<file path="config.mk">
export PLATFORM = asap7
export DESIGN_NAME = stopwatch_ctrl
export DESIGN_NICKNAME = d
export VERILOG_FILES = /design/src/rtl/stopwatch_pkg.sv /design/src/rtl/key_conditioner.sv /design/src/rtl/stopwatch_ctrl.sv
export SDC_FILE = /design/constraint.sdc
export NUM_CORES = 1
export LEC_CHECK = 0
export BUFFER_PORTS_ARGS = -buffer_cell BUFx2_ASAP7_75t_R
export CORE_ASPECT_RATIO = 0.9
export CORE_MARGIN = 0.75
export CORE_UTILIZATION = 52
export CORNER = TC
export DETAILED_ROUTE_END_ITERATION = 10
export GPL_TIMING_DRIVEN = 0
export PLACE_DENSITY = 0.7
export REMOVE_ABC_BUFFERS = 1
export SYNTH_ARGS = -nofsm -noshare
export SYNTH_HDL_FRONTEND = slang
export SYNTH_SLANG_ARGS = --single-unit
</file>
<file path="constraint.sdc">
# times in ps, capacitances in fF
create_clock -name clock -period 740 [get_ports clock]
set_input_delay 0 -clock clock [delete_from_list [all_inputs] [get_ports clock]]
set_output_delay 0 -clock clock [all_outputs]
set_load 1 [all_outputs]
</file>
<file path="src/rtl/stopwatch_pkg.sv">
// Shared definitions for the stopwatch control slice: FSM state encoding and
// default timing parameters for the 50 MHz board clock.
package stopwatch_pkg;

  typedef enum logic [1:0] {
    IDLE  = 2'd0,
    RUN   = 2'd1,
    PAUSE = 2'd2,
    LAP   = 2'd3
  } sw_state_e;

  localparam int DEFAULT_TICK_DIV        = 50_000_000;
  localparam int DEFAULT_DEBOUNCE_CYCLES = 1_000_000;

endpackage

</file>
<file path="src/rtl/key_conditioner.sv">
// Conditions one active-low push-button: 2-flop synchronizer, debounce filter
// and a one-cycle pulse on each accepted press (debounced 1->0).
module key_conditioner
  import stopwatch_pkg::*;
#(
  parameter int DEBOUNCE_CYCLES = DEFAULT_DEBOUNCE_CYCLES
) (
  input  logic clock,
  input  logic reset,
  input  logic key_n,
  output logic press
);

  localparam int CW = $clog2(DEBOUNCE_CYCLES + 1);
  localparam logic [CW-1:0] CNT_LAST = CW'(DEBOUNCE_CYCLES - 1);

  logic          sync1, sync2;
  logic          level;
  logic [CW-1:0] cnt;
  logic [1:0]    valid_sr;
  logic          armed;

  // armed is set only once a genuinely released sample has passed the
  // synchronizer, so a button held through reset cannot produce a press.
  // NOTE: sequential state uses non-blocking assignments so every flop
  // samples pre-edge values regardless of statement order.
  always_ff @(posedge clock or negedge reset) begin
    if (!reset) begin
      sync1    <= 1'b1;
      sync2    <= 1'b1;
      level    <= 1'b1;
      cnt      <= '0;
      valid_sr <= 2'b00;
      armed    <= 1'b0;
      press    <= 1'b0;
    end else begin
      sync1    <= key_n;
      sync2    <= sync1;
      valid_sr <= {valid_sr[0], 1'b1};
      press    <= 1'b0;
      if (valid_sr[1] && sync2) armed <= 1'b1;
      if (sync2 != level) begin
        if (cnt == CNT_LAST) begin
          level <= sync2;
          cnt   <= '0;
          press <= armed && !sync2;
        end else begin
          cnt <= cnt + 1'b1;
        end
      end else begin
        cnt <= '0;
      end
    end
  end

endmodule

</file>
<file path="src/rtl/stopwatch_ctrl.sv">
// Stopwatch control: button conditioning, 1 Hz tick prescaler and the
// IDLE/RUN/PAUSE/LAP sequencer driving the BCD counter and display register.
module stopwatch_ctrl
  import stopwatch_pkg::*;
#(
  parameter int TICK_DIV        = DEFAULT_TICK_DIV,
  parameter int DEBOUNCE_CYCLES = DEFAULT_DEBOUNCE_CYCLES
) (
  input  logic       clock,
  input  logic       reset,
  input  logic       enable,
  input  logic       start_n,
  input  logic       lap_n,
  output logic       count_en,
  output logic       count_clr,
  output logic       lap_latch,
  output logic       disp_hold,
  output logic [1:0] state
);

  localparam int PW = $clog2(TICK_DIV);
  localparam logic [PW-1:0] PRE_LAST = PW'(TICK_DIV - 1);

  logic          start_press, lap_press;
  logic          start_ev, lap_ev;
  logic          counting, tick;
  logic          clr_d, latch_d;
  logic [PW-1:0] prescaler;
  sw_state_e     state_q, state_d;

  key_conditioner #(.DEBOUNCE_CYCLES(DEBOUNCE_CYCLES)) u_start_key (
    .clock (clock),
    .reset (reset),
    .key_n (start_n),
    .press (start_press)
  );

  key_conditioner #(.DEBOUNCE_CYCLES(DEBOUNCE_CYCLES)) u_lap_key (
    .clock (clock),
    .reset (reset),
    .key_n (lap_n),
    .press (lap_press)
  );

  // Presses are dropped while disabled; start has priority over lap.
  assign start_ev = enable && start_press;
  assign lap_ev   = enable && lap_press && !start_ev;
  assign counting = enable && (state_q == RUN || state_q == LAP);
  assign tick     = counting && (prescaler == PRE_LAST);

  // NOTE: every combinational output gets a default first so no path
  // through the case leaves a variable unassigned (which would infer a latch).
  always_comb begin
    state_d = state_q;
    clr_d   = 1'b0;
    latch_d = 1'b0;
    case (state_q)
      IDLE: begin
        if (start_ev)    state_d = RUN;
        else if (lap_ev) clr_d   = 1'b1;
      end
      RUN: begin
        if (start_ev) begin
          state_d = PAUSE;
        end else if (lap_ev) begin
          state_d = LAP;
          latch_d = 1'b1;
        end
      end
      LAP: begin
        if (start_ev)    state_d = PAUSE;
        else if (lap_ev) state_d = RUN;
      end
      PAUSE: begin
        if (start_ev) begin
          state_d = RUN;
        end else if (lap_ev) begin
          state_d = IDLE;
          clr_d   = 1'b1;
        end
      end
      default: state_d = IDLE;
    endcase
  end

  always_ff @(posedge clock or negedge reset) begin
    if (!reset) begin
      state_q   <= IDLE;
      prescaler <= '0;
      count_en  <= 1'b0;
      count_clr <= 1'b0;
      lap_latch <= 1'b0;
    end else begin
      state_q   <= state_d;
      count_en  <= tick;
      count_clr <= clr_d;
      lap_latch <= latch_d;
      if (state_d == IDLE)  prescaler <= '0;
      else if (tick)        prescaler <= '0;
      else if (counting)    prescaler <= prescaler + 1'b1;
    end
  end

  assign state     = state_q;
  assign disp_hold = (state_q == LAP);

endmodule

</file>
<file path="asap7_excerpts/config.mk">
# Excerpt of asap7/config.mk
# The design's config.mk overrides what is set with ?=.
export DONT_USE_CELLS          = *x1p*_ASAP7* *xp*_ASAP7*
export DONT_USE_CELLS          += SDF* ICG*
export IO_PLACER_H             ?= M4
export IO_PLACER_V             ?= M5
export MIN_ROUTING_LAYER       ?= M2
export MIN_CLK_ROUTING_LAYER   ?= M4
export MAX_ROUTING_LAYER       ?= M7
</file>
<file path="asap7_excerpts/tech.lef">
# Excerpt of asap7/lef/asap7_tech_1x_201209.lef
LAYER M2
  TYPE ROUTING ;
  DIRECTION HORIZONTAL ;
  WIDTH 0.018 ;
  PITCH 0.045 0.036 ;
END M2
LAYER M3
  TYPE ROUTING ;
  DIRECTION VERTICAL ;
  PITCH 0.036 ;
  WIDTH 0.018 ;
END M3
LAYER M4
  TYPE ROUTING ;
  DIRECTION HORIZONTAL ;
  PITCH 0.048 ;
  WIDTH 0.024 ;
END M4
LAYER M5
  TYPE ROUTING ;
  DIRECTION VERTICAL ;
  PITCH 0.048 ;
  WIDTH 0.024 ;
END M5
LAYER M6
  TYPE ROUTING ;
  DIRECTION HORIZONTAL ;
  PITCH 0.064 ;
  WIDTH 0.032 ;
END M6
LAYER M7
  TYPE ROUTING ;
  DIRECTION VERTICAL ;
  PITCH 0.064 ;
  WIDTH 0.032 ;
  TYPE ROUTING ;
  DIRECTION VERTICAL ;
END M7
# Excerpt of asap7/lef/asap7sc7p5t_28_R_1x_220121a.lef
SITE asap7sc7p5t
  CLASS CORE ;
  SIZE 0.054 BY 0.270 ;
END asap7sc7p5t
</file>
<file path="asap7_excerpts/setRC.tcl">
# Excerpt of asap7/setRC.tcl
# Resistance in kohm and capacitance in fF, per um of wire. Final timing uses extracted values instead.
set_layer_rc -layer M2 -resistance 4.62311E-02 -capacitance 1.84542E-01
set_layer_rc -layer M3 -resistance 3.63251E-02 -capacitance 1.53955E-01
set_layer_rc -layer M4 -resistance 2.03083E-02 -capacitance 1.89434E-01
set_layer_rc -layer M5 -resistance 1.93005E-02 -capacitance 1.71593E-01
set_layer_rc -layer M6 -resistance 1.18619E-02 -capacitance 1.76146E-01
set_layer_rc -layer M7 -resistance 1.25311E-02 -capacitance 1.47030E-01
set_wire_rc -signal -resistance 3.23151E-02 -capacitance 1.73323E-01
set_wire_rc -clock -resistance 5.13971E-02 -capacitance 1.44549E-01
</file>
<file path="asap7_excerpts/cells.lib">
/* An excerpt, not the whole library; the values are those that the flow read. It holds, for a
   selection of cell families, the type with the most total area after synthesis of run 1. It also
   covers part of the worst setup path after synthesis of run 1. Some of that path's arcs have their
   delay table, with only the index points near the path's slews and loads. Of an arc's conditions,
   only those that set its delay on the path are kept. All files have the units and conditions of
   the first. Other cells, attributes and tables are omitted. */
/* asap7/lib/NLDM/asap7sc7p5t_INVBUF_RVT_TT_nldm_220122.lib.gz */
library (asap7sc7p5t_INVBUF_RVT_TT_nldm_211120) {
  delay_model : table_lookup;
  capacitive_load_unit (1,ff);
  leakage_power_unit : "1pW";
  time_unit : "1ps";
  voltage_unit : "1V";
  nom_temperature : 25;
  nom_voltage : 0.7;
  operating_conditions (PVT_0P7V_25C) {
    process : 1;
    temperature : 25;
    voltage : 0.7;
  }
  lu_table_template (delay_template_7x7_x1) {
    variable_1 : input_net_transition;
    variable_2 : total_output_net_capacitance;
  }
  cell (BUFx3_ASAP7_75t_R) {
    area : 0.08748;
    pin (Y) {
      direction : output;
      function : "A";
      timing () {
        related_pin : "A";
        timing_sense : positive_unate;
        timing_type : combinational;
        cell_fall (delay_template_7x7_x1) {
          index_1 ("10, 20");
          index_2 ("2.88, 5.76, 11.52");
          values ( \
            "20.5664, 24.3236, 30.9962", \
            "24.2364, 27.9728, 34.4761" \
          );
        }
      }
    }
    pin (A) {
      direction : input;
      capacitance : 0.62959;
      rise_capacitance : 0.62959;
      fall_capacitance : 0.629566;
    }
  }
}
/* asap7/lib/NLDM/asap7sc7p5t_OA_RVT_TT_nldm_211120.lib.gz */
library (asap7sc7p5t_OA_RVT_TT_nldm_211120) {
  lu_table_template (delay_template_7x7_x1) {
    variable_1 : input_net_transition;
    variable_2 : total_output_net_capacitance;
  }
  cell (OA211x2_ASAP7_75t_R) {
    area : 0.11664;
    pin (Y) {
      direction : output;
      function : "(A1 * B * C) + (A2 * B * C)";
      timing () {
        related_pin : "B";
        timing_sense : positive_unate;
        timing_type : combinational;
        when : "(A1 * !A2 * C)";
        cell_rise (delay_template_7x7_x1) {
          index_1 ("10, 20");
          index_2 ("1.44, 2.88");
          values ( \
            "28.1596, 32.3016", \
            "30.5514, 34.6914" \
          );
        }
      }
    }
    pin (A1) {
      direction : input;
      capacitance : 0.488092;
      rise_capacitance : 0.483123;
      fall_capacitance : 0.488092;
    }
    pin (A2) {
      direction : input;
      capacitance : 0.516908;
      rise_capacitance : 0.516651;
      fall_capacitance : 0.516908;
    }
    pin (B) {
      direction : input;
      capacitance : 0.393812;
      rise_capacitance : 0.393812;
      fall_capacitance : 0.387549;
    }
    pin (C) {
      direction : input;
      capacitance : 0.404454;
      rise_capacitance : 0.404454;
      fall_capacitance : 0.395856;
    }
  }
  cell (OAI21x1_ASAP7_75t_R) {
    area : 0.11664;
    leakage_power () {
      value : 140.085;
    }
    pin (Y) {
      direction : output;
      function : "(!A1 * !A2) + (!B)";
    }
    pin (A1) {
      direction : input;
      capacitance : 1.1124;
      rise_capacitance : 1.1124;
      fall_capacitance : 1.09705;
    }
    pin (A2) {
      direction : input;
      capacitance : 0.952497;
      rise_capacitance : 0.952497;
      fall_capacitance : 0.952422;
    }
    pin (B) {
      direction : input;
      capacitance : 1.25069;
      rise_capacitance : 1.24855;
      fall_capacitance : 1.25069;
    }
  }
}
/* asap7/lib/NLDM/asap7sc7p5t_SEQ_RVT_TT_nldm_220123.lib */
library (asap7sc7p5t_SEQ_RVT_TT_nldm_220123) {
  lu_table_template (delay_template_7x7) {
    variable_1 : input_net_transition;
    variable_2 : total_output_net_capacitance;
  }
  cell (DFFASRHQNx1_ASAP7_75t_R) {
    area : 0.37908;
    leakage_power () {
      value : 288.555;
    }
    pin (QN) {
      direction : output;
      function : "IQN";
      timing () {
        related_pin : "CLK";
        timing_sense : non_unate;
        timing_type : rising_edge;
        cell_fall (delay_template_7x7) {
          index_1 ("5, 10");
          index_2 ("1.44, 2.88, 5.76");
          values ( \
            "58.133, 67.2161, 80.6453", \
            "59.8579, 68.9454, 82.3745" \
          );
        }
      }
    }
    pin (CLK) {
      direction : input;
      capacitance : 0.462899;
      rise_capacitance : 0.462899;
      fall_capacitance : 0.461096;
    }
    pin (D) {
      direction : input;
      capacitance : 0.561679;
      rise_capacitance : 0.561679;
      fall_capacitance : 0.558755;
    }
    pin (RESETN) {
      direction : input;
      capacitance : 0.73979;
      rise_capacitance : 0.73979;
      fall_capacitance : 0.737324;
    }
    pin (SETN) {
      direction : input;
      capacitance : 1.07945;
      rise_capacitance : 1.07724;
      fall_capacitance : 1.07945;
    }
    ff (IQN,IQNN) {
      clear : "!SETN";
      clocked_on : "CLK";
      next_state : "!D";
      preset : "!RESETN";
    }
  }
}
/* asap7/lib/NLDM/asap7sc7p5t_SIMPLE_RVT_TT_nldm_211120.lib.gz */
library (asap7sc7p5t_SIMPLE_RVT_TT_nldm_211120) {
  lu_table_template (delay_template_7x7_x1) {
    variable_1 : input_net_transition;
    variable_2 : total_output_net_capacitance;
  }
  cell (AND3x1_ASAP7_75t_R) {
    area : 0.08748;
    leakage_power () {
      value : 100.76;
    }
    pin (Y) {
      direction : output;
      function : "(A * B * C)";
    }
    pin (A) {
      direction : input;
      capacitance : 0.589755;
      rise_capacitance : 0.589102;
      fall_capacitance : 0.589755;
    }
    pin (B) {
      direction : input;
      capacitance : 0.553015;
      rise_capacitance : 0.553015;
      fall_capacitance : 0.541101;
    }
    pin (C) {
      direction : input;
      capacitance : 0.55229;
      rise_capacitance : 0.55229;
      fall_capacitance : 0.539277;
    }
  }
  cell (NAND2x1_ASAP7_75t_R) {
    area : 0.08748;
    leakage_power () {
      value : 91.2355;
    }
    pin (Y) {
      direction : output;
      function : "(!A) + (!B)";
    }
    pin (A) {
      direction : input;
      capacitance : 0.990183;
      rise_capacitance : 0.990183;
      fall_capacitance : 0.953971;
    }
    pin (B) {
      direction : input;
      capacitance : 0.990331;
      rise_capacitance : 0.988843;
      fall_capacitance : 0.990331;
    }
  }
  cell (OR3x1_ASAP7_75t_R) {
    area : 0.08748;
    leakage_power () {
      value : 98.7865;
    }
    pin (Y) {
      direction : output;
      function : "(A) + (B) + (C)";
    }
    pin (A) {
      direction : input;
      capacitance : 0.591509;
      rise_capacitance : 0.591509;
      fall_capacitance : 0.589412;
    }
    pin (B) {
      direction : input;
      capacitance : 0.553062;
      rise_capacitance : 0.541743;
      fall_capacitance : 0.553062;
    }
    pin (C) {
      direction : input;
      capacitance : 0.553348;
      rise_capacitance : 0.540973;
      fall_capacitance : 0.553348;
    }
  }
  cell (OR4x1_ASAP7_75t_R) {
    area : 0.10206;
    pin (Y) {
      direction : output;
      function : "(A) + (B) + (C) + (D)";
      timing () {
        related_pin : "D";
        timing_sense : positive_unate;
        timing_type : combinational;
        cell_fall (delay_template_7x7_x1) {
          index_1 ("10, 20, 40");
          index_2 ("0.72, 1.44, 2.88");
          values ( \
            "37.6846, 41.7428, 48.3407", \
            "39.549, 43.6281, 50.2253", \
            "42.9612, 47.0284, 53.5922" \
          );
        }
      }
    }
    pin (A) {
      direction : input;
      capacitance : 0.596175;
      rise_capacitance : 0.596175;
      fall_capacitance : 0.592498;
    }
    pin (B) {
      direction : input;
      capacitance : 0.551855;
      rise_capacitance : 0.541074;
      fall_capacitance : 0.551855;
    }
    pin (C) {
      direction : input;
      capacitance : 0.547777;
      rise_capacitance : 0.537029;
      fall_capacitance : 0.547777;
    }
    pin (D) {
      direction : input;
      capacitance : 0.567232;
      rise_capacitance : 0.554792;
      fall_capacitance : 0.567232;
    }
  }
  cell (OR5x1_ASAP7_75t_R) {
    area : 0.11664;
    pin (Y) {
      direction : output;
      function : "(A) + (B) + (C) + (D) + (E)";
      timing () {
        related_pin : "E";
        timing_sense : positive_unate;
        timing_type : combinational;
        cell_fall (delay_template_7x7_x1) {
          index_1 ("40, 80, 160");
          index_2 ("2.88, 5.76");
          values ( \
            "63.4548, 75.3126", \
            "68.4875, 80.4544", \
            "75.1443, 87.3886" \
          );
        }
      }
    }
    pin (A) {
      direction : input;
      capacitance : 0.516661;
      rise_capacitance : 0.516661;
      fall_capacitance : 0.515297;
    }
    pin (B) {
      direction : input;
      capacitance : 0.469667;
      rise_capacitance : 0.458156;
      fall_capacitance : 0.469667;
    }
    pin (C) {
      direction : input;
      capacitance : 0.468006;
      rise_capacitance : 0.456165;
      fall_capacitance : 0.468006;
    }
    pin (D) {
      direction : input;
      capacitance : 0.468636;
      rise_capacitance : 0.457041;
      fall_capacitance : 0.468636;
    }
    pin (E) {
      direction : input;
      capacitance : 0.505944;
      rise_capacitance : 0.493509;
      fall_capacitance : 0.505944;
    }
  }
}
</file>
The excerpt's cells in the synthesized netlist of run 1.
Cells by type: DFFASRHQNx1 (number 83, area of all instances 31.464 µm²); AND3x1 (number 44, area of all instances 3.849 µm²); OR3x1 (number 32, area of all instances 2.799 µm²); OAI21x1 (number 21, area of all instances 2.449 µm²); OR4x1 (number 24, area of all instances 2.449 µm²); NAND2x1 (number 26, area of all instances 2.274 µm²); OR5x1 (number 5, area of all instances 0.583 µm²); OA211x2 (number 4, area of all instances 0.467 µm²); BUFx3 (number 2, area of all instances 0.175 µm²); other types (24) (number 158, area of all instances 15.076 µm²); total (number 399, area of all instances 61.586 µm²).

Slew, load and delay along the worst setup path after synthesis of run 1. Ideal clock, no wire load.

Path type: flip-flop to flip-flop. Launch clock arrival: 0.0 ps.

Arcs: DFFASRHQNx1 (arc CLK to QN, transitions rise to fall, input transition 0.0 ps, load 3.45 fF, arc delay 68.1 ps); OR5x1 (arc E to Y, transitions fall to fall, input transition 41.8 ps, load 3.63 fF, arc delay 66.8 ps); OR4x1 (arc D to Y, transitions fall to fall, input transition 36.4 ps, load 0.63 fF, arc delay 41.8 ps); BUFx3 (arc A to Y, transitions fall to fall, input transition 13.9 ps, load 5.19 fF, arc delay 25.0 ps); OR4x1 (arc C to Y, transitions fall to fall, input transition 16.3 ps, load 3.01 fF, arc delay 49.5 ps); OAI21x1 (arc A2 to Y, transitions fall to rise, input transition 29.8 ps, load 0.39 fF, arc delay 14.4 ps); OA211x2 (arc B to Y, transitions rise to rise, input transition 17.8 ps, load 0.56 fF, arc delay 27.5 ps).

Arrival: 293.1 ps. Required time: 720.4 ps. Slack: 427.3 ps.

==> results of run 1 <==
-- power groups by stage --
stage / clock [mW] / sequential, mW / combinational, mW
finish: 0.0881 / 0.114 / 0.0414
global route: 0.0948 / 0.115 / 0.0438
CTS: 0.0899 / 0.113 / 0.0412
detailed placement: 0 / 0.116 / 0.0394
global placement: 0 / 0.116 / 0.0383
floorplan: 0 / 0.114 / 0.0334
-- layer usage --
layer	track usage, %	vias to the layer above	wire [um]
M1	-	1527	-
M6	0	0	0
M3	17.4	172	501
M5	2.68	0	21
M4	2.83	22	67
M7	0	-	0
M2	20.2	2228	384
-- worst max-delay path, cell delays in order, from the launching register on --
cell and delay (ps):
DFFASRHQNx1 79, OR5x1 70, OR4x1 66, OR4x1 57
OAI21x1 16, OA211x2 30
-- through the flow --
| stage | util [%] | hold slack, ps |
|---|---|---|
| 2_1_floorplan | - | -26.7 |
| 3_3_place_gp | 57.3 | 5.58 |
| 3_5_place_dp | 57.6 | 5.53 |
| 4_1_cts | 60.4 | 8.78 |
| 5_1_grt | 60.4 | 10.1 |
| 6_report | 60.4 | 10.4 |
-- flip-flops by register name, summed over array words and instances, names as in the netlist --
| name | cells |
|---|---|
| u_lap_key.valid_sr | 2 |
| u_start_key.level | 1 |
| u_lap_key.level | 1 |
| u_lap_key.sync2 | 1 |
| count_clr | 1 |
| state | 2 |
| u_start_key.cnt | 20 |
| u_start_key.press | 1 |
| count_en | 1 |
| u_start_key.sync1 | 1 |
| lap_latch | 1 |
| u_lap_key.armed | 1 |
| u_start_key.armed | 1 |
| u_start_key.sync2 | 1 |
| u_lap_key.cnt | 20 |
| prescaler | 26 |
| u_lap_key.sync1 | 1 |
| u_lap_key.press | 1 |
-- path summary, 6_finish.rpt --
kind                                                  from                               to  slack (ps)  cells past startpoint
min                                                  reset    u_start_key.cnt[16]$_DFF_PN0_          10                      6
min reg2reg                u_lap_key.valid_sr[0]$_DFF_PN0_  u_lap_key.valid_sr[1]$_DFF_PN0_          46                      1
max                           u_start_key.cnt[0]$_DFF_PN0_    u_start_key.cnt[15]$_DFF_PN0_         406                      5
min in group clock                                 start_n      u_start_key.sync1$_DFF_PN1_          16                      6
max reg2reg                   u_start_key.cnt[0]$_DFF_PN0_    u_start_key.cnt[15]$_DFF_PN0_         406                      5
max in group asynchronous                            reset    u_start_key.level$_DFFE_PN1P_         627                      5
-- cell type report --
class | count | share of cell area, %
timing repair buffer | 30 | 3.62
inverter | 39 | 2.42
clock buffer | 12 | 2.16
tap | 76 | 3.12
clock inverter | 4 | 0.493
multi-input combinational | 264 | 38.7
sequential | 83 | 44.3
tie | 84 | 5.18
-- cell families after synthesis --
family | Yosys count | share of synthesized area [%]
buffers and inverters | 51 | 4.26
other | 1 | 0.0710
DFF | 83 | 51.1
and+or+nand+nor | 195 | 29.5
AOI/OAI and AO/OA | 49 | 9.80
xor gates and xnor gates | 20 | 5.23
-- cells in the final DEF, fill, tap and decap left out, types with 4 or more instances in the layout --
| master | Yosys | final |
|---|---|---|
| AND2x2 | 22 | 22 |
| AND3x1 | 44 | 44 |
| AND4x1 | 10 | 10 |
| AND5x1 | 5 | 5 |
| AO21x1 | 6 | 6 |
| BUFx2 | 10 | 28 |
| BUFx4 | 0 | 9 |
| DFFASRHQNx1 | 83 | 83 |
| INVx1 | 38 | 38 |
| NAND2x1 | 26 | 26 |
| NOR2x1 | 10 | 10 |
| OA211x2 | 4 | 4 |
| OA21x2 | 7 | 7 |
| OAI21x1 | 21 | 21 |
| OR2x2 | 12 | 12 |
| OR3x1 | 32 | 32 |
| OR4x1 | 24 | 24 |
| OR5x1 | 5 | 5 |
| TIEHIx1 | 1 | 84 |
| XNOR2x2 | 9 | 9 |
| XOR2x2 | 10 | 10 |
==> flow_summary.ini, run 1 <==
[clocking]
cts_setup_buffers = 0
clk_latency_ps = 66
clock_sinks = 83
htree_levels = 3
holdBufCountCts = 19
cts_buffers = 9
cts-root-buf = BUFx4
cts_tree = built
clkTransAtPathRegs_ps = 25
cts-resized-gates = 0
clock_path_buffers = 2

[layout]
syn_to_final_growth_pct = 15.2
design_area_sq_um = 71.0
post_layout_nonfiller_instances = 592
regArea_sq_um = 31.5
final_layout_size_suffix_gt1_share_pct = 22.3
fillers = 613
multi_input_area_sq_um = 27.5
final_nets = 516
antenna_cells = 0

[power_and_ir_drop]
p_clk_share_pct = 36.2
fin_total_pwr_uw = 243
internal-power_uw = 164
vdd_drop_max_mv = 0.942
power.share.switching_pct = 32.5
p_leak_nw = 47.9
pwr-share-seq_pct = 46.8
p_comb_share_pct = 17.0
p_switching_uw = 79.0
p_per_area_mw_per_mm2 = 3430

[detailed_routing]
num_vias = 3949
drcViolationCount = 0
wl_per_cell_um = 1.65
first_pass_iters = 3
routed_wl_um = 974
first_iter_violations = 160
via_per_inst = 6.67
drtAntennaViolNets = 0

[placed_design]
dpl.hpwl_um = 675
placed_area_sq_um = 67.7
portBuffers = 10
dp_cells = 557
dp_slack_ps = 408
place_congestion = 0.521

[timing]
setup_viol = 0
final_hold_viol_count = 0
fmax_mhz = 2990
fin_ws_ps = 406
rsz0062_at_grt = no
tns_ps = 0
slew_headroom_pct = 36.9
period_share_pct = 45.2
worstMarginPinSlew_ps = 202
period_minus_slack_ps = 334
fin_worst_skew_ps = 4.53
slew_violations = 0

[worst_setup_path]
cp.required_ps = 790
cp_max_fo = 8
start_kind = flop
crit_path_end_kind = flop
cp.arrival_ps = 385
path_class = flop to flop

[synth]
synth_cell_types = 33
synth_area_leader_cell = DFFASRHQNx1
yosysSeqAreaShare_pct = 51.1
avgSynthCellArea_sq_um = 0.154
syn_inst = 399
ys_warn_count = 1
ys.flop_type = DFFASRHQNx1
synth_top_area_share_pct = 51.1
synth_common_cells = DFFASRHQNx1 (83), AND3x1 (44), INVx1 (38), OR3x1 (32), NAND2x1 (26)
synth_area_sq_um = 61.6
netlist_top_cells_area = DFFASRHQNx1 (51%), AND3x1 (6.3%), OR3x1 (4.5%)
post-synth-top-count-cell = DFFASRHQNx1
ys_ff_latch = 83
async_reset_ff_share_pct = 100

[global_routing]
grt_pass1_wl_um = 1710
grt_use_total_pct = 8.72
grt-ovfl-total = 0
grt_pass1_vias = 3761
grt_max_degree = 43

[die]
start_util_pct = 52.4
io_pins = 11
dieHeight_um = 11.8
num_rows = 38
die-width_um = 13.0
die_area_sq_um = 153
core_area_sq_um = 117

[run]
cap_viol_max_count = 0

[min_path]
min_path_type = primary input to asynchronous set/reset pin

[run_status]
status = complete, no violations
No activity file was read; power rests on OpenSTA's default activity.
==> inputs of run 2 (changes only) <==
==> constraint.sdc (replaced) <==
# times in ps, capacitances in fF
create_clock -name clock -period 320 [get_ports clock]
set_input_delay 0 -clock clock [delete_from_list [all_inputs] [get_ports clock]]
set_output_delay 0 -clock clock [all_outputs]
set_load 1 [all_outputs]
==> run 2 against run 1 <==
Compared with the run above:
- fmax grew 7.0%
- clock skew grew 0.51 ps
- global-route usage grew 0.085 points
- die area is the same
- hold slack gained 0.50 ps
==> flow_summary.ini, run 2 (same netlist as run 1, synthesis figures left out) <==
[worst_setup_path]
cp_slowest_cell = DFFASRHQNx1
cp_slowest_stage_delay_ps = 68
path_class = flop to flop
crit_path_end_kind = flop
cp.required_ps = 368
cp.arrival_ps = 360
start_kind = flop
cp_max_fo = 8
crit_family = simple AND/OR/NAND/NOR gates
cp_cell_sequence = OR5x1 > OR4x2 > OR4x1 > OAI21x1 > OA211x2
crit_buf_inv = 0

[clocking]
clkTransAtPathRegs_ps = 25
clock_sinks = 83
clock_path_buffers = 2
clk_latency_ps = 66
htree_levels = 3
cts-root-buf = BUFx4
cts_tree = built
cts_buffers = 9

[layout]
fin_util_pct = 61.5
final_cell_mix = TIEHIx1 (84), DFFASRHQNx1 (83), AND3x1 (44)
reg_top3 = prescaler: 26 flops, u_lap_key.cnt: 20 flops, u_start_key.cnt: 20 flops
final_common_cell = TIEHIx1
syn_to_final_growth_pct = 17.2
multi_input_area_sq_um = 27.5
design_area_sq_um = 72.2
regArea_sq_um = 31.5
final_layout_size_suffix_gt1_share_pct = 25.1
regMostFlops = prescaler
final_nets = 529
largest_reg_flops = 26
fillers = 610
antenna_cells = 0

[timing]
rsz0062_at_grt = no
fin_ws_ps = 7.73
period_share_pct = 97.6
setup_viol = 0
period_minus_slack_ps = 312
whs_ps = 10.9
slew_headroom_pct = 37.4
worstMarginPinSlew_ps = 200
slew_violations = 0
fin_worst_skew_ps = 5.04
final_hold_viol_count = 0
fmax_mhz = 3200

[detailed_routing]
via_per_inst = 6.62
dr_wl_m3_um = 509
wl_per_cell_um = 1.63
first_pass_iters = 3
drcViolationCount = 0
num_vias = 4003
wl_m4_um = 73
first_iter_violations = 132
wl_m2_um = 383
routed_wl_um = 986
drtAntennaViolNets = 0

[power_and_ir_drop]
p_per_area_mw_per_mm2 = 7910
fin_total_pwr_uw = 571
p_leak_nw = 50.2
vdd_drop_max_mv = 2.25

[placed_design]
dp_slack_ps = -12.0
place_congestion = 0.521
portBuffers = 10
placed_area_sq_um = 67.7
dpl.hpwl_um = 675

[die]
die-width_um = 13.0
dieHeight_um = 11.8
start_util_pct = 52.4
io_pins = 11
die_area_sq_um = 153
num_rows = 38
core_area_sq_um = 117

[global_routing]
grt_use_total_pct = 8.81
grt-ovfl-total = 0
grt_pass1_wl_um = 1720
grt_pass1_vias = 3799
grt_max_degree = 43

[run_status]
status = complete, no violations

[run]
cap_viol_max_count = 0

[min_path]
min_path_type = primary input to asynchronous set/reset pin
run 2: cell type report:
cell class	instances	share of cell area, %
inverters	39	2.38
tie cells	84	5.09
flip-flops and latches	83	43.6
clock inverters	4	0.485
clock buffers	12	2.12
multi-input cells	264	38.1
repair buffers	43	5.13
well taps	76	3.07
run 2: tightest hold or removal path, stage by stage:
cell	delay [ps]
BUFx2	13
BUFx2	16
BUFx2	16
BUFx3	16
BUFx2	19
BUFx24	26
run 2: worst paths after layout:
kind / from / endpoint / slack, ps / cells past startpoint
setup / recovery: u_start_key.cnt[2]$_DFF_PN0_ / u_start_key.cnt[15]$_DFF_PN0_ / 8 / 5
hold / removal: reset / u_start_key.cnt[16]$_DFF_PN0_ / 11 / 6
setup reg to reg: u_start_key.cnt[2]$_DFF_PN0_ / u_start_key.cnt[15]$_DFF_PN0_ / 8 / 5
hold reg to reg: u_lap_key.valid_sr[0]$_DFF_PN0_ / u_lap_key.valid_sr[1]$_DFF_PN0_ / 46 / 1
max in group asynchronous: reset / u_start_key.level$_DFFE_PN1P_ / 210 / 5
min in group clock: start_n / u_start_key.sync1$_DFF_PN1_ / 16 / 6
run 2: per-layer routing:
metal  GRT usage (%)  vias up  share of wire, %
M7                 0        -                 0
M6                 0        0                 0
M5              2.68        0               2.1
M4              2.83       22               7.4
M3              17.6      177                52
M2              20.5     2250                39
M1                 -     1554                 -
run 2: through the flow:
step	setup TNS, ps	cells
final	0	605
after global routing	0	605
after CTS	0	597
after detailed placement	-22.0	557
after global placement	-16.3	556
after floorplan	0	470
run 2: what timing repair did:
item	4_1_cts	5_1_grt
endpoints found under the hold margin	50	0
setup buffers	5	8
gates cloned	0	0
gates resized for setup	3	2
pin swaps	2	1
hold buffers	19	0
setup endpoints to repair	6	10
run 2: power by group:
part | leakage (nW) | internal, mW | switching [mW]
Clock | 2.40 | 0.0958 | 0.108
Combinational | 35.0 | 0.0596 | 0.0480
Sequential | 12.8 | 0.231 | 0.0285
==> inputs of run 3 (changes only) <==
==> constraint.sdc (replaced) <==
# times in ps, capacitances in fF
create_clock -name clock -period 290 [get_ports clock]
set_input_delay 0 -clock clock [delete_from_list [all_inputs] [get_ports clock]]
set_output_delay 0 -clock clock [all_outputs]
set_load 1 [all_outputs]
==> run 3 against run 2 <==
Compared with the run above:
- the run now ends with negative setup slack unresolved
- design area is 5.3% higher
- global-route usage is 0.44 points higher
- first-iteration DRC count is 29% higher
- flip-flop and latch count stayed put
- count of clock-buffer cells in the layout stayed put
- combinational power is 42% higher
- non-clock buffer count is 39 higher
- final cell count is 6.4% higher
- critical path depth stayed put
- clock power is 11% higher
- total power is 14% higher
- critical endpoint unchanged
- largest cell class unchanged
==> flow_summary.ini, run 3 (same netlist as run 1, synthesis figures left out) <==
[run_status]
violations = negative setup slack
status = finished, violations left

[clocking]
cts_tree = built
cts_buffers = 9
clock_sinks = 83
cts-root-buf = BUFx4
clk_latency_ps = 66
htree_levels = 3
clock_path_buffers = 2
clkTransAtPathRegs_ps = 25

[timing]
fin_worst_skew_ps = 4.67
fin_ws_ps = -7.98
final_hold_viol_count = 0
setup_viol = 2
worstMarginPinSlew_ps = 195
period_minus_slack_ps = 298
fmax_mhz = 3360
slew_violations = 0
rsz0062_at_grt = yes
tns_ps = -8.49
slew_headroom_pct = 39.1
period_share_pct = 103

[global_routing]
grt_pass1_wl_um = 1810
grt_pass1_vias = 3971
grt_max_degree = 43
grt_use_total_pct = 9.25
grt-ovfl-total = 0

[layout]
final_cell_mix = TIEHIx1 (84), DFFASRHQNx1 (83), BUFx3 (51)
antenna_cells = 0
final_nets = 568
regMostFlops = prescaler
reg_top3 = prescaler: 26 flops, u_lap_key.cnt: 20 flops, u_start_key.cnt: 20 flops
fillers = 602
fin_util_pct = 64.7
final_layout_size_suffix_gt1_share_pct = 30.6
design_area_sq_um = 76.0
post_layout_nonfiller_instances = 644
final_common_cell = TIEHIx1
syn_to_final_growth_pct = 23.4
largest_reg_flops = 26

[detailed_routing]
num_vias = 4264
wl_per_cell_um = 1.66
routed_wl_um = 1070
first_iter_violations = 170
drcViolationCount = 0
via_per_inst = 6.62
drtAntennaViolNets = 0
first_pass_iters = 3

[die]
io_pins = 11
num_rows = 38
dieHeight_um = 11.8
die-width_um = 13.0
start_util_pct = 52.4
die_area_sq_um = 153
core_area_sq_um = 117

[worst_setup_path]
r2r_end = u_start_key.cnt[15]$_DFF_PN0_
start_kind = flop
worstReg2RegStart = u_start_key.cnt[4]$_DFF_PN0_
crit_path_end_kind = flop
cp_max_fo = 8
r2r_slack_ps = -8
cp.arrival_ps = 346
reg2regPathDepth = 5
path_class = flop to flop
cp.required_ps = 338
startpoint = u_start_key.cnt[4]$_DFF_PN0_

[power_and_ir_drop]
p_per_area_mw_per_mm2 = 8600
vdd_drop_max_mv = 2.61
fin_total_pwr_uw = 653
p_leak_nw = 58.5

[placed_design]
place_congestion = 0.521
dp_cells = 557
placed_area_sq_um = 67.7
portBuffers = 10
dpl.hpwl_um = 675

[run]
cap_viol_max_count = 0

[min_path]
min_path_type = primary input to asynchronous set/reset pin
==> run 3: cell count changes in the layout (fill, tap and decap cells not counted), sizes merged <==
cell and delta:
BUF +39
==> run 3: through the flow <==
| step | hold slack, ps | worst slack [ps] |
|---|---|---|
| after floorplan | -26.7 | -23.1 |
| after global placement | 5.58 | -38.5 |
| after detailed placement | 5.53 | -42.0 |
| after CTS | 8.78 | -6.90 |
| after global routing | 10.1 | -14.3 |
| final | 10.4 | -7.98 |
==> run 3: timing repair <==
item                                    4_1_cts  5_1_grt
hold buffers                                 19        0
endpoints found under the setup margin       35       25
pin swaps                                    11       14
resized for setup                             6        3
hold endpoints to repair                     50        0
setup buffers                                35       17
==> run 3: worst max path at each step <==
| stage | slack [ps] | cells after the start | endpoint |
|---|---|---|---|
| floorplan | -23 | 5 | u_start_key.cnt[15]$_DFF_PN0_ |
| global placement | -38 | 5 | u_start_key.cnt[15]$_DFF_PN0_ |
| detailed placement | -42 | 5 | u_start_key.cnt[15]$_DFF_PN0_ |
| CTS | -7 | 5 | u_start_key.cnt[15]$_DFF_PN0_ |
| global route | -14 | 5 | u_start_key.cnt[15]$_DFF_PN0_ |
| finish | -8 | 5 | u_start_key.cnt[15]$_DFF_PN0_ |
==> run 3: final cells by class <==
cell class              count  area, sq um  share of cell area [%]
flip-flops and latches     83         31.5                    41.4
multi-input cells         264         27.8                    36.6
repair buffers             82         7.23                    9.52
tie cells                  84         3.67                    4.84
well taps                  76         2.22                    2.92
inverters                  39         1.72                    2.26
clock buffers              12         1.53                    2.01
clock inverters             4        0.350                   0.461
==> run 3: critical path: stages (launching register included) <==
cell	delay, ps
DFFASRHQNx1	64
OR5x1	55
OR4x2	61
OR4x1	53
OAI21x1	16
OA211x2	30
==> run 3: report_power, final <==
| group | internal (mW) | switching, mW |
|---|---|---|
| sequential | 0.255 | 0.0199 |
| combinational | 0.0826 | 0.0700 |
| clock | 0.106 | 0.120 |
==> run 3: layer usage <==
| layer | share of wire [%] | wire (um) | track usage, % | vias up |
|---|---|---|---|---|
| M1 | - | - | - | 1631 |
| M2 | 38 | 404 | 21.5 | 2378 |
| M3 | 52 | 552 | 18.7 | 229 |
| M4 | 8.3 | 89 | 2.85 | 26 |
| M5 | 1.9 | 20 | 2.62 | 0 |
| M6 | 0 | 0 | 0 | 0 |
| M7 | 0 | 0 | 0 | - |
